The PDK used here is IHP SG13G2 with a modified .lib file: the timing, capacitance and power values were changed, while the .lef, .gds and wire RC files are unchanged. All results below are for the modified .lib, and differ from what the original PDK gives.

## src/rtl/msg_sched_seq_if.sv

```systemverilog
// ALU instruction encodings and the bus bundle connecting msg_sched_seq
// to its load source, the shared ALU and the schedule-word consumer.
package msg_sched_pkg;
  typedef struct packed {
    logic [5:0] opcode;
    logic [5:0] funct;
  } instruction_s;

  localparam instruction_s kNOP  = '{opcode: 6'h00, funct: 6'h00};
  localparam instruction_s kADDU = '{opcode: 6'h00, funct: 6'h21};
  localparam instruction_s kLA   = '{opcode: 6'h1c, funct: 6'h30};  // sigma0(rs)
  localparam instruction_s kLB   = '{opcode: 6'h1c, funct: 6'h31};  // sigma1(rs)
endpackage

interface msg_sched_seq_if;
  import msg_sched_pkg::*;

  logic         start_i;
  logic         load_valid_i;
  logic [31:0]  load_data_i;
  instruction_s alu_op_o;
  logic [31:0]  alu_rd_o;
  logic [31:0]  alu_rs_o;
  logic [31:0]  alu_result_i;
  logic         out_valid_o;
  logic         out_ready_i;
  logic [31:0]  out_data_o;
  logic [5:0]   out_index_o;
  logic         busy_o;
  logic         done_o;

  modport master (
    output start_i, load_valid_i, load_data_i, alu_result_i, out_ready_i,
    input  alu_op_o, alu_rd_o, alu_rs_o, out_valid_o, out_data_o, out_index_o,
           busy_o, done_o
  );

  modport slave (
    input  start_i, load_valid_i, load_data_i, alu_result_i, out_ready_i,
    output alu_op_o, alu_rd_o, alu_rs_o, out_valid_o, out_data_o, out_index_o,
           busy_o, done_o
  );
endinterface

```

## src/rtl/msg_sched_seq.sv

```systemverilog
// SHA-256 message schedule sequencer: loads W[0..15], then computes W[16..63]
// one word at a time through a shared external ALU, five ALU ops per word.
module msg_sched_seq
  import msg_sched_pkg::*;
(
  input  logic           clk,
  input  logic           reset,
  msg_sched_seq_if.slave bus
);
  typedef enum logic [2:0] {IDLE, LOAD, S0, S1, S2, S3, S4, OUT} state_e;

  state_e       r_state;
  state_e       w_next;
  logic [3:0]   r_cnt;
  logic [5:0]   r_t;
  logic         r_done;
  logic [31:0]  r_sb;
  logic [31:0]  r_sa;
  logic [31:0]  r_acc;
  logic [31:0]  r_buf [16];

  logic [3:0]   w_t4;
  logic [3:0]   w_i2;
  logic [3:0]   w_i7;
  logic [3:0]   w_i15;
  logic         w_load;
  logic         w_xfer;
  instruction_s w_op;
  logic [31:0]  w_rd;
  logic [31:0]  w_rs;

  // Circular buffer: W[t-k] lives in slot (t-k) mod 16, and W[t-16] shares t's slot.
  assign w_t4   = r_t[3:0];
  assign w_i2   = w_t4 + 4'd14;
  assign w_i7   = w_t4 + 4'd9;
  assign w_i15  = w_t4 + 4'd1;
  assign w_load = (r_state == LOAD) && bus.load_valid_i;
  assign w_xfer = (r_state == OUT) && bus.out_ready_i;

  always_comb begin
    w_next = r_state;
    w_op   = kNOP;
    w_rd   = '0;
    w_rs   = '0;
    case (r_state)
      IDLE: if (bus.start_i) w_next = LOAD;
      LOAD: if (w_load && r_cnt == 4'd15) w_next = S0;
      S0: begin
        w_op   = kLB;
        w_rs   = r_buf[w_i2];
        w_next = S1;
      end
      S1: begin
        w_op   = kLA;
        w_rs   = r_buf[w_i15];
        w_next = S2;
      end
      S2: begin
        w_op   = kADDU;
        w_rd   = r_sb;
        w_rs   = r_buf[w_i7];
        w_next = S3;
      end
      S3: begin
        w_op   = kADDU;
        w_rd   = r_acc;
        w_rs   = r_sa;
        w_next = S4;
      end
      S4: begin
        w_op   = kADDU;
        w_rd   = r_acc;
        w_rs   = r_buf[w_t4];
        w_next = OUT;
      end
      OUT: if (w_xfer) w_next = (r_t == 6'd63) ? IDLE : S0;
      default: w_next = IDLE;
    endcase
  end

  always_ff @(posedge clk) begin
    if (reset) begin
      r_state <= IDLE;
      r_cnt   <= '0;
      r_t     <= '0;
      r_done  <= 1'b0;
    end else begin
      r_state <= w_next;
      r_done  <= w_xfer && (r_t == 6'd63);
      if (r_state == IDLE && bus.start_i) r_cnt <= '0;
      if (w_load) begin
        r_cnt <= r_cnt + 4'd1;
        if (r_cnt == 4'd15) r_t <= 6'd16;
      end
      if (w_xfer) r_t <= r_t + 6'd1;
    end
  end

  // Datapath registers carry no reset; their contents are only observed
  // once the control state has walked through the states that write them.
  always_ff @(posedge clk) begin
    case (r_state)
      S0:         r_sb  <= bus.alu_result_i;
      S1:         r_sa  <= bus.alu_result_i;
      S2, S3, S4: r_acc <= bus.alu_result_i;
      default: ;
    endcase
    if (!reset) begin
      if (w_load) r_buf[r_cnt] <= bus.load_data_i;
      if (w_xfer) r_buf[w_t4]  <= r_acc;
    end
  end

  assign bus.alu_op_o    = w_op;
  assign bus.alu_rd_o    = w_rd;
  assign bus.alu_rs_o    = w_rs;
  assign bus.out_valid_o = (r_state == OUT);
  assign bus.out_data_o  = (r_state == OUT) ? r_acc : '0;
  assign bus.out_index_o = (r_state == OUT) ? r_t : '0;
  assign bus.busy_o      = (r_state != IDLE);
  assign bus.done_o      = r_done;
endmodule

```

## src/flat_wrapper.sv

```systemverilog
// flat-port wrapper written by rule: the top's interface ports become plain ports
module msg_sched_seq_flat import msg_sched_pkg::*;
  (clk, reset, bus_start_i, bus_load_valid_i, bus_load_data_i, bus_alu_result_i, bus_out_ready_i, bus_alu_op_o, bus_alu_rd_o, bus_alu_rs_o, bus_out_valid_o, bus_out_data_o, bus_out_index_o, bus_busy_o, bus_done_o);
  msg_sched_seq_if bus_i ();
  input  logic clk;
  input  logic reset;
  input wire logic [$bits(bus_i.start_i)-1:0] bus_start_i;
  input wire logic [$bits(bus_i.load_valid_i)-1:0] bus_load_valid_i;
  input wire logic [$bits(bus_i.load_data_i)-1:0] bus_load_data_i;
  input wire logic [$bits(bus_i.alu_result_i)-1:0] bus_alu_result_i;
  input wire logic [$bits(bus_i.out_ready_i)-1:0] bus_out_ready_i;
  output wire logic [$bits(bus_i.alu_op_o)-1:0] bus_alu_op_o;
  output wire logic [$bits(bus_i.alu_rd_o)-1:0] bus_alu_rd_o;
  output wire logic [$bits(bus_i.alu_rs_o)-1:0] bus_alu_rs_o;
  output wire logic [$bits(bus_i.out_valid_o)-1:0] bus_out_valid_o;
  output wire logic [$bits(bus_i.out_data_o)-1:0] bus_out_data_o;
  output wire logic [$bits(bus_i.out_index_o)-1:0] bus_out_index_o;
  output wire logic [$bits(bus_i.busy_o)-1:0] bus_busy_o;
  output wire logic [$bits(bus_i.done_o)-1:0] bus_done_o;
  assign bus_i.start_i = bus_start_i;
  assign bus_i.load_valid_i = bus_load_valid_i;
  assign bus_i.load_data_i = bus_load_data_i;
  assign bus_i.alu_result_i = bus_alu_result_i;
  assign bus_i.out_ready_i = bus_out_ready_i;
  assign bus_alu_op_o = bus_i.alu_op_o;
  assign bus_alu_rd_o = bus_i.alu_rd_o;
  assign bus_alu_rs_o = bus_i.alu_rs_o;
  assign bus_out_valid_o = bus_i.out_valid_o;
  assign bus_out_data_o = bus_i.out_data_o;
  assign bus_out_index_o = bus_i.out_index_o;
  assign bus_busy_o = bus_i.busy_o;
  assign bus_done_o = bus_i.done_o;
  msg_sched_seq u_core (.clk(clk), .reset(reset), .bus(bus_i));
endmodule
```

## config.mk

```make
export PLATFORM = ihp-sg13g2
export DESIGN_NAME = msg_sched_seq_flat
export DESIGN_NICKNAME = d
export VERILOG_FILES = /design/src/rtl/msg_sched_seq_if.sv /design/src/rtl/msg_sched_seq.sv /design/src/flat_wrapper.sv
export SDC_FILE = /design/constraint.sdc
export NUM_CORES = 1
export LEC_CHECK = 0
export BUFFER_PORTS_ARGS = -buffer_cell sg13g2_buf_2
export CAP_MARGIN = 20
export CORE_MARGIN = 18
export CORE_UTILIZATION = 40
export DETAILED_ROUTE_END_ITERATION = 16
export LIB_FILES = /design/modified/sg13g2_stdcell_typ_1p20V_25C.lib
export MAX_ROUTING_LAYER = Metal4
export SLEW_MARGIN = 30
export SYNTH_ARGS = -nofsm -noshare
export SYNTH_HDL_FRONTEND = slang
export SYNTH_SLANG_ARGS = --single-unit
```

## constraint.sdc

```tcl
create_clock -name clk -period 2.2 [get_ports clk]
set_input_delay 0.11 -clock clk [delete_from_list [all_inputs] [get_ports clk]]
set_output_delay 0.11 -clock clk [all_outputs]
set_load 0.005 [all_outputs]
```

## ihp-sg13g2_excerpts/config.mk

```make
# Some lines of ihp-sg13g2/config.mk
# A value set with ?= is a default, which the design's own settings replace.
export DONT_USE_CELLS += \
sg13g2_lgcp_1 \
sg13g2_sighold \
sg13g2_slgcp_1 \
sg13g2_dfrbp_2
export IO_PLACER_V ?= Metal2
export IO_PLACER_H ?= Metal3
export MIN_ROUTING_LAYER    ?= Metal2
export MAX_ROUTING_LAYER    ?= Metal5
```

## ihp-sg13g2_excerpts/tech.lef

```lef
# Some lines of ihp-sg13g2/lef/sg13g2_tech.lef
LAYER Metal1
  TYPE ROUTING ;
  DIRECTION HORIZONTAL ;
  PITCH 0.42 ;
  WIDTH 0.16 ;
END Metal1
LAYER Metal2
  TYPE ROUTING ;
  DIRECTION VERTICAL ;
  PITCH 0.48 ;
  WIDTH 0.20 ;
END Metal2
LAYER Metal3
  TYPE ROUTING ;
  DIRECTION HORIZONTAL ;
  PITCH 0.42 ;
  WIDTH 0.20 ;
END Metal3
LAYER Metal4
  TYPE ROUTING ;
  DIRECTION VERTICAL ;
  PITCH 0.48 ;
  WIDTH 0.20 ;
END Metal4
LAYER Metal5
  TYPE ROUTING ;
  DIRECTION HORIZONTAL ;
  PITCH 0.42 ;
  WIDTH 0.20 ;
END Metal5
# Some lines of ihp-sg13g2/lef/sg13g2_stdcell.lef
SITE CoreSite
  CLASS CORE ;
  SIZE 0.48 BY 3.78 ;
END CoreSite
```

## ihp-sg13g2_excerpts/setRC.tcl

```tcl
# Some lines of ihp-sg13g2/setRC.tcl
# kohm/um and pF/um, for estimates until the routed wires are extracted.
set_layer_rc -layer Metal2 -resistance 2.53519E-03 -capacitance 1.69121E-04
set_layer_rc -layer Metal3 -resistance 1.54329E-03 -capacitance 1.82832E-04
set_layer_rc -layer Metal4 -resistance 6.31424E-04 -capacitance 1.66454E-04
set_layer_rc -layer Metal5 -resistance 6.84051E-04 -capacitance 8.57431E-05
set_wire_rc -signal -resistance 2.07259E-03 -capacitance 1.73072E-04
set_wire_rc -clock -resistance 2.48603E-03 -capacitance 1.44812E-04
```

## ihp-sg13g2_excerpts/modified/cells.lib

```liberty
/* modified .lib (not the original values) */
/* Excerpt of the modified library that the flow read. Cells: for some kinds of gate, the type with
   the most total area after synthesis of the first run. It also covers part of the worst setup path
   after synthesis of the first run. Some of that path's arcs have their delay table, with only the
   index points near the path's slews and loads. Where several tables fit an arc's edges, the
   slowest sets its delay; tables that set no delay on this path are left out. The other tables are
   samples, cut to their first index points. Everything else is left out. */
/* /design/modified/sg13g2_stdcell_typ_1p20V_25C.lib (modified) */
library (sg13g2_stdcell_typ_1p20V_25C) {
  delay_model : table_lookup;
  capacitive_load_unit (1,pf);
  leakage_power_unit : "1pW";
  time_unit : "1ns";
  voltage_unit : "1V";
  input_threshold_pct_fall : 50;
  input_threshold_pct_rise : 50;
  nom_voltage : 1.2;
  output_threshold_pct_fall : 50;
  output_threshold_pct_rise : 50;
  slew_lower_threshold_pct_fall : 20;
  slew_lower_threshold_pct_rise : 20;
  slew_upper_threshold_pct_fall : 80;
  slew_upper_threshold_pct_rise : 80;
  power_lut_template (POWER_7x7ds1) {
    variable_1 : input_transition_time;
    variable_2 : total_output_net_capacitance;
  }
  lu_table_template (TIMING_DELAY_7x7ds1) {
    variable_1 : input_net_transition;
    variable_2 : total_output_net_capacitance;
  }
  power_lut_template (passive_POWER_7x1ds1) {
    variable_1 : input_transition_time;
  }
  cell (sg13g2_a22oi_1) {
    area : 10.8486;
    cell_leakage_power : 59.712;
    pin (Y) {
      direction : "output";
      function : "!((A1*A2)+(B1*B2))";
      max_capacitance : 0.3;
      timing () {
        related_pin : "A1";
        timing_sense : negative_unate;
        timing_type : combinational;
        when : "(A2 * B1)";
        cell_rise (TIMING_DELAY_7x7ds1) {
          index_1 ("0.0186, 0.0966");
          index_2 ("0.001, 0.0234, 0.039");
          values ( \
            "0.0351489, 0.120607, 0.179232", \
            "0.0533182, 0.142256, 0.201123" \
          );
        }
      }
      internal_power () {
        related_pin : "B2";
        rise_power (POWER_7x7ds1) {
          index_1 ("0.0186, 0.0966, 0.174");
          index_2 ("0.001, 0.0234");
          values ( \
            "0.00253527, 0.00277467", \
            "0.00227583, 0.00255314", \
            "0.00232717, 0.00253412" \
          );
        }
      }
    }
    pin (A1) {
      direction : "input";
      capacitance : 0.0037864;
    }
    pin (A2) {
      direction : "input";
      capacitance : 0.00377674;
    }
    pin (B1) {
      direction : "input";
      capacitance : 0.0037062;
    }
    pin (B2) {
      direction : "input";
      capacitance : 0.00367878;
    }
  }
  cell (sg13g2_and2_1) {
    area : 9.072;
    cell_leakage_power : 67.4289;
    pin (X) {
      direction : "output";
      function : "(A*B)";
      max_capacitance : 0.3;
    }
    pin (A) {
      direction : "input";
      capacitance : 0.00294937;
    }
    pin (B) {
      direction : "input";
      capacitance : 0.0029419;
    }
  }
  cell (sg13g2_and3_1) {
    area : 12.7008;
    pin (X) {
      direction : "output";
      function : "(A*B*C)";
      max_capacitance : 0.3;
      timing () {
        related_pin : "C";
        timing_sense : positive_unate;
        timing_type : combinational;
        cell_rise (TIMING_DELAY_7x7ds1) {
          index_1 ("0.0186, 0.0966");
          index_2 ("0.001, 0.0234, 0.039");
          values ( \
            "0.0586906, 0.101645, 0.126785", \
            "0.07524, 0.118566, 0.143651" \
          );
        }
      }
    }
    pin (A) {
      direction : "input";
      capacitance : 0.00294144;
    }
    pin (B) {
      direction : "input";
      capacitance : 0.00291672;
    }
    pin (C) {
      direction : "input";
      capacitance : 0.00292608;
    }
  }
  cell (sg13g2_buf_2) {
    area : 9.072;
    cell_leakage_power : 119.82;
    pin (X) {
      direction : "output";
      function : "A";
      max_capacitance : 0.6;
      timing () {
        related_pin : "A";
        timing_sense : positive_unate;
        timing_type : combinational;
        cell_fall (TIMING_DELAY_7x7ds1) {
          index_1 ("0.0186, 0.0966");
          index_2 ("0.001, 0.0468");
          values ( \
            "0.0531115, 0.106634", \
            "0.084676, 0.13933" \
          );
        }
      }
    }
    pin (A) {
      direction : "input";
      capacitance : 0.00290738;
    }
  }
  cell (sg13g2_dfrbpq_1) {
    area : 48.9888;
    cell_leakage_power : 372.677;
    pin (Q) {
      direction : "output";
      function : "IQ";
      max_capacitance : 0.3;
      timing () {
        related_pin : "CLK";
        timing_sense : non_unate;
        timing_type : rising_edge;
        cell_rise (TIMING_DELAY_7x7ds1) {
          index_1 ("0.0186, 0.0966, 0.174");
          index_2 ("0.001, 0.0234, 0.039");
          values ( \
            "0.139118, 0.197185, 0.235736", \
            "0.172556, 0.231135, 0.269789", \
            "0.195401, 0.253873, 0.292517" \
          );
        }
      }
    }
    pin (CLK) {
      direction : "input";
      capacitance : 0.00271429;
      internal_power () {
        rise_power (passive_POWER_7x1ds1) {
          index_1 ("0.0186, 0.0966");
          values ( \
            "0.013698, 0.013219" \
          );
        }
      }
    }
    pin (D) {
      direction : "input";
      capacitance : 0.00139123;
    }
    pin (RESET_B) {
      direction : "input";
      capacitance : 0.00498493;
    }
    ff (IQ,IQN) {
      clear : "RESET_B'";
      clocked_on : "CLK";
      next_state : "D";
    }
  }
  cell (sg13g2_inv_1) {
    area : 5.4432;
    cell_leakage_power : 39.062;
    pin (Y) {
      direction : "output";
      function : "!(A)";
      max_capacitance : 0.3;
      timing () {
        related_pin : "A";
        timing_sense : negative_unate;
        timing_type : combinational;
        cell_rise (TIMING_DELAY_7x7ds1) {
          index_1 ("0.0186, 0.0966, 0.174");
          index_2 ("0.001, 0.0234");
          values ( \
            "0.0154235, 0.0636727", \
            "0.0298751, 0.0955342", \
            "0.0370945, 0.120773" \
          );
        }
      }
    }
    pin (A) {
      direction : "input";
      capacitance : 0.00278143;
    }
  }
  cell (sg13g2_mux2_1) {
    area : 18.144;
    cell_leakage_power : 105.926;
    pin (X) {
      direction : "output";
      function : "(!S*A0)+(S*A1)";
      max_capacitance : 0.3;
      timing () {
        related_pin : "S";
        timing_sense : negative_unate;
        timing_type : combinational;
        when : "(A0 * !A1)";
        cell_fall (TIMING_DELAY_7x7ds1) {
          index_1 ("0.0966, 0.174, 0.3294");
          index_2 ("0.001, 0.0234");
          values ( \
            "0.110075, 0.152318", \
            "0.12369, 0.165858", \
            "0.14322, 0.185448" \
          );
        }
      }
      internal_power () {
        related_pin : "S";
        rise_power (POWER_7x7ds1) {
          index_1 ("0.0186, 0.0966");
          index_2 ("0.001, 0.0234");
          values ( \
            "0.00698911, 0.00728217", \
            "0.00691878, 0.00719698" \
          );
        }
      }
    }
    pin (A0) {
      direction : "input";
      capacitance : 0.00383716;
    }
    pin (A1) {
      direction : "input";
      capacitance : 0.00398076;
    }
    pin (S) {
      direction : "input";
      capacitance : 0.00696943;
    }
  }
  cell (sg13g2_nand2b_1) {
    area : 9.072;
    cell_leakage_power : 48.8748;
    pin (Y) {
      direction : "output";
      function : "!(!A_N*B)";
      max_capacitance : 0.3;
    }
    pin (A_N) {
      direction : "input";
      capacitance : 0.00286999;
    }
    pin (B) {
      direction : "input";
      capacitance : 0.00387247;
    }
  }
  cell (sg13g2_nand4_1) {
    area : 10.8864;
    pin (Y) {
      direction : "output";
      function : "!(A*B*C*D)";
      max_capacitance : 0.3;
      timing () {
        related_pin : "D";
        timing_sense : negative_unate;
        timing_type : combinational;
        cell_fall (TIMING_DELAY_7x7ds1) {
          index_1 ("0.0186, 0.0966, 0.174");
          index_2 ("0.001, 0.0234, 0.039");
          values ( \
            "0.0597285, 0.187841, 0.276076", \
            "0.0783317, 0.208789, 0.297284", \
            "0.09108, 0.225674, 0.314556" \
          );
        }
      }
    }
    pin (A) {
      direction : "input";
      capacitance : 0.00367492;
    }
    pin (B) {
      direction : "input";
      capacitance : 0.00385324;
    }
    pin (C) {
      direction : "input";
      capacitance : 0.00387721;
    }
    pin (D) {
      direction : "input";
      capacitance : 0.00383916;
    }
  }
  cell (sg13g2_nor2_1) {
    area : 7.2576;
    cell_leakage_power : 52.2418;
    pin (Y) {
      direction : "output";
      function : "!(A+B)";
      max_capacitance : 0.3;
      timing () {
        related_pin : "A";
        timing_sense : negative_unate;
        timing_type : combinational;
        cell_rise (TIMING_DELAY_7x7ds1) {
          index_1 ("0.0186, 0.0966");
          index_2 ("0.001, 0.0234");
          values ( \
            "0.0251687, 0.10375", \
            "0.0393664, 0.122424" \
          );
        }
      }
    }
    pin (A) {
      direction : "input";
      capacitance : 0.00291905;
    }
    pin (B) {
      direction : "input";
      capacitance : 0.0028023;
    }
  }
  cell (sg13g2_o21ai_1) {
    area : 9.072;
    cell_leakage_power : 81.0496;
    pin (Y) {
      direction : "output";
      function : "!((A1+A2)*B1)";
      max_capacitance : 0.3;
      timing () {
        related_pin : "A1";
        timing_sense : negative_unate;
        timing_type : combinational;
        cell_rise (TIMING_DELAY_7x7ds1) {
          index_1 ("0.0186, 0.0966, 0.174");
          index_2 ("0.001, 0.0234");
          values ( \
            "0.0474575, 0.158775", \
            "0.0676973, 0.181783", \
            "0.0808576, 0.201473" \
          );
        }
      }
    }
    pin (A1) {
      direction : "input";
      capacitance : 0.00448416;
    }
    pin (A2) {
      direction : "input";
      capacitance : 0.004443;
    }
    pin (B1) {
      direction : "input";
      capacitance : 0.00426881;
    }
  }
  cell (sg13g2_or2_1) {
    area : 9.072;
    cell_leakage_power : 85.0223;
    pin (X) {
      direction : "output";
      function : "(A+B)";
      max_capacitance : 0.3;
      timing () {
        related_pin : "A";
        timing_sense : positive_unate;
        timing_type : combinational;
        cell_rise (TIMING_DELAY_7x7ds1) {
          index_1 ("0.0186, 0.0966, 0.174");
          index_2 ("0.001, 0.0234, 0.039");
          values ( \
            "0.0445297, 0.0966494, 0.130961", \
            "0.073889, 0.126422, 0.160776", \
            "0.0928226, 0.146043, 0.180364" \
          );
        }
      }
    }
    pin (A) {
      direction : "input";
      capacitance : 0.00348094;
    }
    pin (B) {
      direction : "input";
      capacitance : 0.00323894;
    }
  }
  cell (sg13g2_tiehi) {
    area : 7.2576;
    cell_leakage_power : 22.6458;
    pin (L_HI) {
      direction : "output";
      function : "1";
    }
  }
  cell (sg13g2_xnor2_1) {
    area : 14.5152;
    cell_leakage_power : 81.8021;
    pin (Y) {
      direction : "output";
      function : "!(A^B)";
      max_capacitance : 0.3;
      timing () {
        related_pin : "B";
        timing_sense : non_unate;
        timing_type : combinational;
        cell_rise (TIMING_DELAY_7x7ds1) {
          index_1 ("0.0186, 0.0966");
          index_2 ("0.0234, 0.039, 0.0648");
          values ( \
            "0.18021, 0.270233, 0.418857", \
            "0.216223, 0.306536, 0.455278" \
          );
        }
      }
    }
    pin (A) {
      direction : "input";
      capacitance : 0.00635262;
    }
    pin (B) {
      direction : "input";
      capacitance : 0.00574979;
    }
  }
}
```

Results with the modified .lib:
# Word level (Yosys, flattened, before mapping)
# Memories as Yosys holds them, arrays and structs flattened. A register that Yosys moved wholly into a read port is not among the register bits.
# Cells that the tools add are included.
# totals
memories	1
input_bits	69
wordCells	66
output_inout_bits	117
ff_bits	110
mem_bits_rw	512
# mem_list
name	depth	width	rd	rd_clocked_by_memory_dff	wr	line	rtl
u_core.r_buf	16	32	4	1	1	msg_sched_seq.sv:20	logic [31:0] r_buf [16];
# op_classes
n_eq_ne	12
n_reduce_logical	15
add_sub_neg	5
muxes	26
# op_table
operator	count
$pmux 32 s5	1
$mux 32	2
$pmux 32 s2	1
$pmux 11 s3	1
$reduce_or 32->1	1
$mux 6	4
$pmux 3 s8	1
$mux 4	5
$eq 3x3->1 const B	4
$mux 3	3
$add 4x1->4 const B	2
$add 4x4->4 const B	2
$mux 1	7
$add 6x1->6 const B	1
$eq 3x2->1 const B	2
$eq 6x6->1 const B	1
$reduce_bool 2->1	3
$logic_and 1x1->1	5
$eq 4x4->1 const B	1
$ne 2x2->1 const B	2
$eq 3x1->1 const B	1
$logic_not 3->1	1
$reduce_and 3->1	1
$reduce_bool 3->1	1
other kinds (5)	5

# Depth between registers and ports, before layout
# Gate-level depths: netlist of the first run.
# logic_depth
ltp_word	7
depth_mapped	12
depth_no_buf	6

# Worst setup path before layout of the first run
# Ideal clock, no wire load.
# synth_timing
path_type	register to output
from	register u_core.r_t[2]
to	output port bus_alu_rs_o[1]
t_arrival_ns	1.082
stages_incl_launch_ff	11
slack_ns	1.008
required_time_ns	2.090
n_path_buf	4
cell_sequence	dfrbpq_1 -> buf_8 -> and3_1 -> buf_4 -> xnor2_1 -> mux2_1 -> buf_2 -> buf_8 -> a22oi_1 -> nand4_1 -> a21o_1
# synth_via
elab_chain_cells	3
word_cells_on_any_way	5
cone_classes	3 x add/sub; 1 x mux; 1 x memory
# synth_rtl
element	line	rtl
from (decl)	msg_sched_seq.sv:15	logic [5:0] r_t;
from (signal assigned)	msg_sched_seq.sv:95	if (w_xfer) r_t <= r_t + 6'd1;
$add 4x4->4 (tied with other cells)	msg_sched_seq.sv:35	assign w_i7 = w_t4 + 4'd9;
$mem_v2 16x32 (*)	-	
$pmux 32 s5 (*)	msg_sched_seq.sv:45	case (r_state)
to (decl)	flat_wrapper.sv:14	output wire logic [$bits(bus_i.alu_rs_o)-1:0] bus_alu_rs_o;
# Every way passes the cells marked *; elsewhere a longest branch is shown, timed or not.

# Worst setup path in the final report of the first run
# layout_timing
from	register u_core.r_t[0]
to	output port bus_alu_rs_o[6]
# The elaborated chain is that of the path after synthesis.

# Cells and area after synthesis of the first run, for the excerpt's cell types
# synth_cell_usage
lib_cell	count	total_area_um2
dfrbpq_1	626	30667.0
mux2_1	801	14533.3
a22oi_1	168	1822.6
o21ai_1	189	1714.6
buf_2	166	1506.0
nor2_1	110	798.3
nand2b_1	82	743.9
and2_1	77	698.5
inv_1	101	549.8
nand4_1	29	315.7
and3_1	8	101.6
or2_1	9	81.6
xnor2_1	2	29.0
tiehi	1	7.3
types not in the excerpt (21)	957	17657.7
all cells	3326	71227.0

# Slew, load and delay along the worst setup path after synthesis of the first run
# Ideal clock, no wire load.
# synth_launch
path_type	register to output
launch_clk_at_ns	0.0000
# synth_arcs
lib_cell	arc	edges	input_transition_ns	fanout	output_load_pF	arc_delay_ns
dfrbpq_1	CLK to Q	rise to rise	0.0000	1	0.0097	0.1536
buf_8	A to X	rise to rise	0.0449	10	0.0365	0.0718
and3_1	C to X	rise to rise	0.0284	1	0.0043	0.0671
buf_4	A to X	rise to rise	0.0213	7	0.0284	0.0824
xnor2_1	B to Y	rise to rise	0.0394	4	0.0281	0.2171
mux2_1	S to X	rise to fall	0.2580	1	0.0029	0.1378
buf_2	A to X	fall to fall	0.0232	3	0.0169	0.0736
buf_8	A to X	fall to fall	0.0338	10	0.0440	0.0744
a22oi_1	A1 to Y	fall to rise	0.0281	1	0.0040	0.0488
nand4_1	D to Y	rise to fall	0.0483	1	0.0031	0.0791
a21o_1	B1 to X	fall to fall	0.0548	1	0.0050	0.0759
# synth_capture
t_arrival_ns	1.0815
required_time_ns	2.0900
slack_ns	1.0085

Results with the modified .lib:
==> results of run 1 <==
[cell type report]
class | instances | share of cell area, %
multi-input cells | 2125 | 42.4
flip-flops and latches | 626 | 37.8
repair buffers | 736 | 8.03
tie cells | 632 | 5.65
clock buffers | 98 | 5.48
inverters | 101 | 0.679
[sequential cells by signal (all words and copies together), names as in the netlist, named ones only]
register           flops
u_core.r_cnt           4
u_core.r_sb           32
u_core.r_acc          32
u_core.r_state         3
u_core.r_t             6
u_core.bus.done_o      1
u_core.r_buf         512
u_core.r_sa           32
[timing repair]
| action | in CTS | in global routing |
|---|---|---|
| pin swaps | 2 | 6 |
| endpoints found under the setup margin | 9 | 29 |
| endpoints found under the hold margin | 121 | 0 |
| setup buffers | 0 | 3 |
| hold buffers | 44 | 0 |
| gates resized for setup | 7 | 48 |
[routing by layer]
layer | vias to the layer above | track usage, % | wire (um)
Metal1 | 14385 | - | -
Metal2 | 14502 | 25.0 | 85200
Metal3 | 1320 | 19.3 | 88700
Metal4 | 0 | 0.641 | 10400
Metal5 | - | - | 0
[power groups by stage]
stage / Clock [uW] / Sequential, uW / Combinational, uW
4_1_cts: 8020 / 22700 / 3370
3_5_place_dp: 0 / 22800 / 3300
3_3_place_gp: 0 / 22800 / 3260
2_1_floorplan: 0 / 22200 / 2610
6_report: 8020 / 22700 / 3400
5_1_grt: 8430 / 22900 / 3710
[worst min-delay path by stage]
stage                      endpoint  cells after the start
2_1_floorplan     u_core.r_state[0]                      2
3_3_place_gp        u_core.r_sb[14]                      1
3_5_place_dp        u_core.r_sb[29]                      1
4_1_cts        u_core.r_buf[13][17]                      3
5_1_grt        u_core.r_buf[13][17]                      3
6_report       u_core.r_buf[13][17]                      3
[cell families after synthesis]
group	Yosys count
buffers and inverters	573
other	2
XOR/XNOR	3
AO/OA/AOI/OAI	587
flip-flops	626
multiplexers	1043
AND/OR/NAND/NOR	492
[synth_stat cells]
cell type    n  area share (%)
mux4_1     242              13
buf_4       90             1.8
nor3_1      35            0.45
or4_1        2           0.041
inv_1      101            0.77
buf_1      155             1.6
mux2_1     801              20
buf_8       49             1.6
a21oi_1    101             1.3
nor4_1       3           0.046
nor2_1     110             1.1
nand3b_1     6            0.11
o21ai_1    189             2.4
buf_2      166             2.1
tiehi        1           0.010
dfrbpq_1   626              43
nand3_1     25            0.32
nand2b_2     4           0.082
a22oi_1    168             2.6
or2_1        9            0.11
xor2_1       1           0.020
or3_1        4           0.071
a21o_1      33            0.59
nand2_1     78            0.79
tielo        1           0.010
and3_2       1           0.018
nand2b_1    82             1.0
buf_16      12            0.76
a221oi_1    96             2.0
nand4_1     29            0.44
nor2b_1     18            0.23
and3_1       8            0.14
nor4_2       1           0.031
xnor2_1      2           0.041
and2_1      77            0.98
[worst max-delay path: cells and delay by family, from the launching register on]
family	cells	cell delay (ns)
flops	1	0.27
compound gates	3	0.25
simple gates	2	0.18
buf+inv	5	0.91
[cell usage in the layout, fill, tap and decap left out, types with 98 or more instances in the layout]
cell type and n:
buf_16 98, buf_1 382, mux2_1 801, tiehi 626, inv_1 100, dfrbpq_1 625
buf_2 279, a22oi_1 168, nor2_1 107, o21ai_1 189, mux4_1 242, a21oi_1 100
[metrics by stage]
stage / cell area, um2 / worst slack (ns)
after CTS: 81000 / -0.0251
after floorplan: 75800 / 1.01
final: 81200 / 0.165
after global placement: 75800 / 0.340
after detailed placement: 75800 / 0.329
after global routing: 81200 / 0.00753
==> flow_summary.json, run 1 <==
{
  "number_of_top_level_design_ports": 186,
  "skew_ns": 0.0108,
  "remaining_drc_errors": 0,
  "power.leakage_uw": 2.72,
  "setup-violations-final": 0,
  "layout.nets": 4387,
  "vdd_ir_drop_max_mv": 6.81,
  "max_slew.worst_pin.slew_ns": 0.517,
  "worstHoldStart": "bus_load_data_i[17]",
  "startpoint_of_the_worst_register_to_register_path": "u_core.r_state[2]",
  "avgSynthCellArea_um2": 21.4,
  "antennaDiodeCount": 0,
  "critical_path_endpoint": "bus_alu_rs_o[6]",
  "timing.final.max_slew_violations": 0,
  "taps": 0,
  "clk_path_buf_depth": 3,
  "whs_ns": 0.100,
  "final_antenna_net_count": 0,
  "hold_viol_final": 0,
  "p_comb_share_pct": 10.0,
  "complex_gate_fraction_of_the_synthesized_area_pct": 8.80,
  "post_drt_wl_per_cell_um": 42.7,
  "total_die_area_um2": 210000,
  "critPathLaunch": "u_core.r_t[0]",
  "grt_start_max_net_pins": 17,
  "initial_utilization_pct": 40.3,
  "critical-path-slowest-cell": "dfrbpq_1",
  "fin_total_pwr_uw": 34100,
  "main_combinational_cell_family_by_area_after_synthesis": "multiplexers",
  "crit_top_cell": "buf_1",
  "worst_path_cell_trace": "buf_1 -> buf_1 -> buf_1 -> nand2b_1 -> o21ai_1 -> a221oi_1 -> a221oi_1 -> nand4_1 -> buf_1 -> buf_2",
  "layoutNonFillerInstCount": 4318,
  "ctsRootBufferMaster": "buf_16",
  "worst-r2r-setup-slack_ns": 0.31,
  "critical_path_peak_fanout": 8,
  "worst_hold_check_path_type": "primary input to flip-flop",
  "power.share.sequential_pct": 66.5,
  "p_sw_share_pct": 19.1,
  "yosys.area_share.simple_pct": 6.03,
  "dieHeight_um": 458,
  "pins_over_their_fanout_limit": 1,
  "netlist-cell-type-count": 35,
  "slew_headroom_pct": 79.4,
  "synthesis.area_um2": 71200,
  "worst_setup_hold_path_clk_slew_ns": 0.02,
  "numClockSinks": 626,
  "floorplan.die.width_um": 458,
  "place.detailed.hpwl_um": 141000,
  "totalWireLength_um": 184000,
  "grt_usage_pct": 15.3,
  "worstSetupStartpointType": "flip-flop",
  "cts-buffers-inserted": 96,
  "timing.setup.critical_path_class": "flip-flop to primary output",
  "tritoncts": "done",
  "setup_total_negative_slack_ns": 0,
  "post-route-util_pct": 45.9,
  "p_int_uw": 27600,
  "viasPerCell": 7.00,
  "p_per_area_nw_per_um2": 420,
  "multiInputGateArea_um2": 34400,
  "drt_pass1_iterations": 5,
  "detailedRoute.firstIterationViolations": 2242,
  "max_freq_ghz": 0.492,
  "coreArea_um2": 177000,
  "muxShareOfSynthArea_pct": 33.3,
  "area_delta_synth_final_pct": 14.0,
  "post_synth_inst_count": 3326,
  "worst_setup_path_end_kind": "primary output",
  "grt_pass1_wl_um": 262000,
  "status": "complete, but fails checks",
  "critical_path.max_stage_delay_ns": 0.27,
  "fillCellCount": 9980,
  "synthXorXnorAreaFrac_pct": 0.0611,
  "sequential_cell_area_um2": 30700,
  "finalWeightedCongestion": 0.638,
  "port_buffers": 179,
  "htreeDepth": 4,
  "placement_rows": 111,
  "netSwitchingPower_uw": 6530,
  "ratio_of_cells_with_drive_above_1_in_the_final_layout_pct": 9.84,
  "number_of_global_route_vias_before_repair": 30347,
  "ys_seq_elements": 626,
  "grt_antenna_before_repair": 0,
  "sequential_area_share_after_synthesis_pct": 43.1,
  "worst_r2r_path_depth": 10,
  "worstPathArrival_ns": 1.92,
  "ys_warn_count": 1,
  "clock_power_share_pct": 23.5,
  "grt_overflow_total": 0,
  "violations": "fanout limit",
  "worst_ep_required_time_ns": 2.09,
  "timing.rr.end": "u_core.r_buf[0][12]",
  "final_period_minus_worst_setup_slack_ns": 2.03,
  "clkLatencyLatePin_ns": 0.31,
  "finalCritPeriodShare_pct": 92.5,
  "vias": 30207,
  "maxCapViolations": 0,
  "grt_setup_unrepaired": "no",
  "post-place-cells": 4173
}
(Power assumes the default switching activity.)
==> run 2: changes to the inputs <==
==> constraint.sdc (replaced) <==
create_clock -name clk -period 1.9 [get_ports clk]
set_input_delay 0.095 -clock clk [delete_from_list [all_inputs] [get_ports clk]]
set_output_delay 0.095 -clock clk [all_outputs]
set_load 0.005 [all_outputs]
Results with the modified .lib:
==> flow_summary.json, run 2 (synthesis results as in run 1) <==
{
  "taps": 0,
  "worst_hold_check_path_type": "primary input to flip-flop",
  "layout.nets": 4434,
  "ctsRootBufferMaster": "buf_16",
  "ratio_of_cells_with_drive_above_1_in_the_final_layout_pct": 12.9,
  "grt_overflow_total": 0,
  "preCtsSetupSlack_ns": 0.0733,
  "critical-path-slowest-cell": "nand4_1",
  "worst_path_cell_trace": "buf_4 -> buf_8 -> nand2_1 -> buf_2 -> buf_1 -> nor3_1 -> nor3_1 -> a21o_1 -> a221oi_1 -> nand4_1 -> buf_2",
  "worst_setup_hold_path_clk_slew_ns": 0.02,
  "final_period_minus_worst_setup_slack_ns": 1.81,
  "finalWeightedCongestion": 0.648,
  "multiInputGateArea_um2": 34400,
  "timing.setup.critical_path_class": "flip-flop to primary output",
  "largest_register_ffs": 512,
  "critPathLaunch": "u_core.r_t[1]",
  "cts-buffers-inserted": 96,
  "htreeDepth": 4,
  "maxCapViolations": 0,
  "postLayoutSetupSlackWorst_ns": 0.0852,
  "vdd_ir_drop_max_mv": 15.1,
  "metal3WireLength_um": 89300,
  "post-route-util_pct": 46.6,
  "placement_rows": 111,
  "worst_setup_path_end_kind": "primary output",
  "detailedRoute.firstIterationViolations": 2332,
  "dieHeight_um": 458,
  "final_antenna_net_count": 0,
  "layout.cells.most_common_list": "mux2_1 (800), tiehi (626), dfrbpq_1 (620)",
  "totalWireLength_um": 185000,
  "clkLatencyLatePin_ns": 0.31,
  "grt_pass1_wl_um": 262000,
  "pins_over_their_fanout_limit": 1,
  "violations": "fanout limit",
  "setup-violations-final": 0,
  "initial_utilization_pct": 40.3,
  "total_die_area_um2": 210000,
  "clk_path_buf_depth": 3,
  "worst_ep_required_time_ns": 1.80,
  "number_of_top_level_design_ports": 186,
  "slew_headroom_pct": 80.8,
  "fillCellCount": 9832,
  "vias": 30272,
  "max_freq_ghz": 0.551,
  "area_delta_synth_final_pct": 15.8,
  "numClockSinks": 626,
  "worstPathArrival_ns": 1.72,
  "grt_antenna_before_repair": 0,
  "timing.rr.end": "u_core.r_buf[5][8]",
  "p_per_area_nw_per_um2": 481,
  "metal4_routed_wirelength_um": 11400,
  "max_slew.worst_pin.slew_ns": 0.483,
  "worstSetupStartpointType": "flip-flop",
  "finalCritPeriodShare_pct": 95.5,
  "remaining_drc_errors": 0,
  "skew_ns": 0.0131,
  "place.detailed.hpwl_um": 141000,
  "post_drt_wl_per_cell_um": 42.4,
  "hold_viol_final": 0,
  "grt_setup_unrepaired": "yes",
  "sequential_cell_area_um2": 30700,
  "drt_pass1_iterations": 5,
  "critical_path.max_stage_delay_ns": 0.28,
  "power.leakage_uw": 2.72,
  "largest_register": "u_core.r_buf",
  "most_common_cell_after_layout_fill_and_taps_aside": "mux2_1",
  "tritoncts": "done",
  "antennaDiodeCount": 0,
  "critical_path_peak_fanout": 8,
  "critical_path_endpoint": "bus_alu_rs_o[6]",
  "worst_r2r_path_depth": 9,
  "timing.final.max_slew_violations": 0,
  "floorplan.die.width_um": 458,
  "grt_usage_pct": 15.3,
  "port_buffers": 179,
  "number_of_global_route_vias_before_repair": 30565,
  "status": "complete, but fails checks",
  "grt_start_max_net_pins": 17,
  "coreArea_um2": 177000,
  "metal2Wirelength_um": 84400,
  "worst-r2r-setup-slack_ns": 0.11,
  "viasPerCell": 6.94,
  "startpoint_of_the_worst_register_to_register_path": "u_core.r_state[0]"
}
run 2: timing repair:
item                                    4_1_cts  5_1_grt
endpoints found under the setup margin       35       39
setup buffers                                 7       10
hold buffers                                 48        1
gates resized for setup                      81       92
endpoints found under the hold margin       139        2
pin swaps                                    10       13
run 2: layout make-up:
type / instances / share of cell area, %
Multi-Input combinational cell: 2125 / 41.7
Sequential cell: 626 / 37.2
Timing Repair Buffer: 783 / 9.45
Tie cell: 632 / 5.56
Clock buffer: 98 / 5.39
Inverter: 101 / 0.671
run 2: stage by stage:
stage / cells / total power [uW] / hold WS [ns] / TNS (ns) / cell area [um2]
global route: 4365 / 40700 / 0.00639 / -0.0375 / 82500
global placement: 4202 / 30200 / 0.230 / 0 / 76500
finish: 4365 / 39600 / 0.103 / 0 / 82500
CTS: 4355 / 39600 / 0.0181 / -0.00185 / 82000
detailed placement: 4202 / 30300 / 0.233 / 0 / 76500
floorplan: 3956 / 28800 / 0.176 / 0 / 75800
run 2: worst max-delay path: cells and delay by family (launching register included):
kind,cells,cell delay [ns]
AOI/OAI and AO/OA,2,0.18
buffers and inverters,5,0.59
DFF,1,0.20
and+or+nand+nor,4,0.42
run 2: worst min-delay path by stage:
stage / startpoint / endpoint / slack [ns] / cells past startpoint
6_report: bus_load_data_i[18] / u_core.r_buf[13][18] / 0.10 / 3
2_1_floorplan: bus_start_i / u_core.r_state[0] / 0.18 / 2
3_5_place_dp: reset / u_core.r_t[4] / 0.23 / 2
4_1_cts: bus_load_data_i[27] / u_core.r_buf[3][27] / 0.02 / 3
5_1_grt: bus_load_data_i[18] / u_core.r_buf[13][18] / 0.006 / 3
3_3_place_gp: reset / u_core.r_t[4] / 0.23 / 2
run 2: layer usage:
layer	part of all wire [%]	global-route usage, %	up-vias
Metal5	0	-	-
Metal4	6.2	0.885	0
Metal3	48	19.3	1361
Metal2	46	24.7	14429
Metal1	-	-	14482
run 2: power by group:
group | switching [uW] | total, uW | internal [uW]
Clock | 4210 | 9310 | 5100
Combinational | 2080 | 4030 | 1950
Sequential | 1330 | 26300 | 25000
Total | 7630 | 39600 | 32000
==> run 3: changes to the inputs <==
--- a/config.mk
+++ b/config.mk
@@ -7,8 +7,8 @@
 export LEC_CHECK = 0
 export BUFFER_PORTS_ARGS = -buffer_cell sg13g2_buf_2
 export CAP_MARGIN = 20
-export CORE_MARGIN = 18
 export CORE_UTILIZATION = 40
+export CTS_BUF_LIST = sg13g2_buf_16
 export DETAILED_ROUTE_END_ITERATION = 16
 export LIB_FILES = /design/modified/sg13g2_stdcell_typ_1p20V_25C.lib
 export MAX_ROUTING_LAYER = Metal4
Results with the modified .lib:
==> flow_summary.json, run 3 (synthesis results as in run 1) <==
{
  "grt_usage_pct": 15.4,
  "place.detailed.hpwl_um": 141000,
  "numClockSinks": 626,
  "post_drt_wl_per_cell_um": 42.6,
  "cts-buffers-inserted": 96,
  "post-place-cells": 4187,
  "grt_setup_unrepaired": "yes",
  "grt_start_max_net_pins": 17,
  "timing.setup.critical_path_class": "flip-flop to primary output",
  "total_die_area_um2": 209000,
  "worst_hold_check_path_type": "primary input to flip-flop",
  "port_buffers": 179,
  "floorplan.die.width_um": 457,
  "clk_path_buf_depth": 3,
  "skew_ns": 0.00596,
  "p_per_area_nw_per_um2": 479,
  "ratio_of_cells_with_drive_above_1_in_the_final_layout_pct": 13.3,
  "layout.nets": 4436,
  "viasPerCell": 7.00,
  "final_antenna_net_count": 0,
  "grt_overflow_total": 0,
  "pins_over_their_fanout_limit": 1,
  "worst-path-buf-inv": 4,
  "power.leakage_uw": 2.72,
  "maxCapViolations": 0,
  "grt_pass1_wl_um": 264000,
  "largest_register_ffs": 512,
  "setup_total_negative_slack_ns": 0,
  "finalCritPeriodShare_pct": 92.6,
  "initial_utilization_pct": 40.3,
  "grt_antenna_before_repair": 0,
  "clkLatencyLatePin_ns": 0.31,
  "critical-path-slowest-cell": "dfrbpq_2",
  "hold_viol_final": 0,
  "final_period_minus_worst_setup_slack_ns": 1.76,
  "worst_setup_hold_path_clk_slew_ns": 0.02,
  "status": "complete, but fails checks",
  "ctsRootBufferMaster": "buf_16",
  "slew_headroom_pct": 80.2,
  "htreeDepth": 4,
  "fillCellCount": 9852,
  "critical_path.max_stage_delay_ns": 0.23,
  "detailedRoute.firstIterationViolations": 2444,
  "worst_ep_required_time_ns": 1.80,
  "setup-violations-final": 0,
  "post-route-util_pct": 46.8,
  "max_slew.worst_pin.slew_ns": 0.496,
  "tritoncts": "done",
  "worstPathArrival_ns": 1.66,
  "dieHeight_um": 457,
  "worstSetupStartpointType": "flip-flop",
  "number_of_global_route_vias_before_repair": 30631,
  "max_freq_ghz": 0.568,
  "taps": 0,
  "layoutNonFillerInstCount": 4367,
  "layout.cells.most_common_list": "mux2_1 (799), tiehi (626), dfrbpq_1 (622)",
  "antennaDiodeCount": 0,
  "number_of_top_level_design_ports": 186,
  "vdd_ir_drop_max_mv": 9.58,
  "multiInputGateArea_um2": 34400,
  "coreArea_um2": 177000,
  "violations": "fanout limit",
  "worst_path_cell_trace": "buf_8 -> buf_2 -> and2_2 -> buf_4 -> nand2b_1 -> o21ai_1 -> a221oi_1 -> o21ai_1 -> nand4_1 -> buf_2",
  "area_delta_synth_final_pct": 16.1,
  "totalWireLength_um": 186000,
  "placement_rows": 111,
  "finalWeightedCongestion": 0.620,
  "remaining_drc_errors": 0,
  "worst_setup_path_end_kind": "primary output",
  "sequential_cell_area_um2": 30700,
  "critical_path_peak_fanout": 8,
  "largest_register": "u_core.r_buf",
  "critPathTopFamily": "buffers and inverters",
  "most_common_cell_after_layout_fill_and_taps_aside": "mux2_1",
  "vias": 30579,
  "timing.final.max_slew_violations": 0,
  "drt_pass1_iterations": 5
}
-- run 3: changes by cell type in the layout (fill, tap and decap cells not counted), moves of 3 or more --
cell / change
buf_1: -25
buf_2: +3
buf_4: +14
buf_8: +4
dlygate4sd3_1: +6
nor2b_1: +3
nor2b_2: -3
-- run 3: metrics by stage --
| step | instance area [um2] | hold slack (ns) | setup WS [ns] | power [uW] |
|---|---|---|---|---|
| floorplan | 75800 | 0.176 | 0.723 | 28800 |
| finish | 82700 | 0.0883 | 0.141 | 39600 |
| detailed placement | 76400 | 0.251 | 0.0320 | 30300 |
| CTS | 82300 | 0.0239 | -0.0143 | 39600 |
| global route | 82700 | 0.0182 | -0.0511 | 40700 |
| global placement | 76400 | 0.251 | 0.0416 | 30300 |
-- run 3: what timing repair did --
item | CTS | global route
hold buffers | 55 | 0
setup buffers | 21 | 7
setup endpoints to repair | 32 | 38
pin swaps | 14 | 14
gates resized for setup | 93 | 83
hold endpoints to repair | 149 | 0
-- run 3: final timing paths --
check	slack [ns]	to	depth (start not counted)	startpoint
min reg2reg	0.25	u_core.r_sb[24]	1	u_core.r_sb[24]
min	0.09	u_core.r_buf[13][30]	3	bus_load_data_i[30]
max reg2reg	0.19	u_core.r_buf[10][18]	6	u_core.r_state[0]
max	0.14	bus_alu_rs_o[19]	10	u_core.r_t[2]
-- run 3: cell type report --
type	instances	area share, %
multi-input combinational	2125	41.6
inverter	101	0.667
sequential	626	37.1
tie	632	5.54
clock buffer	98	5.37
timing repair buffer	785	9.72
-- run 3: layer usage --
layer | vias to the layer above | wire length (um) | track usage [%]
Metal1 | 14465 | - | -
Metal2 | 14704 | 85800 | 25.7
Metal3 | 1410 | 88500 | 19.2
Metal5 | - | 0 | -
Metal4 | 0 | 11700 | 0.579
-- run 3: power breakdown --
| group | internal [uW] | switching, uW |
|---|---|---|
| sequential | 25000 | 1330 |
| clock | 5100 | 4200 |
| combinational | 1940 | 2090 |
-- run 3: worst reg2reg max path: cells and delay by family, from the launching register on --
kind / cells / stage delay [ns]
AO/OA/AOI/OAI: 1 / 0.30
buffers and inverters: 1 / 0.26
flip-flops: 1 / 0.23
multiplexers: 1 / 0.12
AND/OR/NAND/NOR: 3 / 0.70
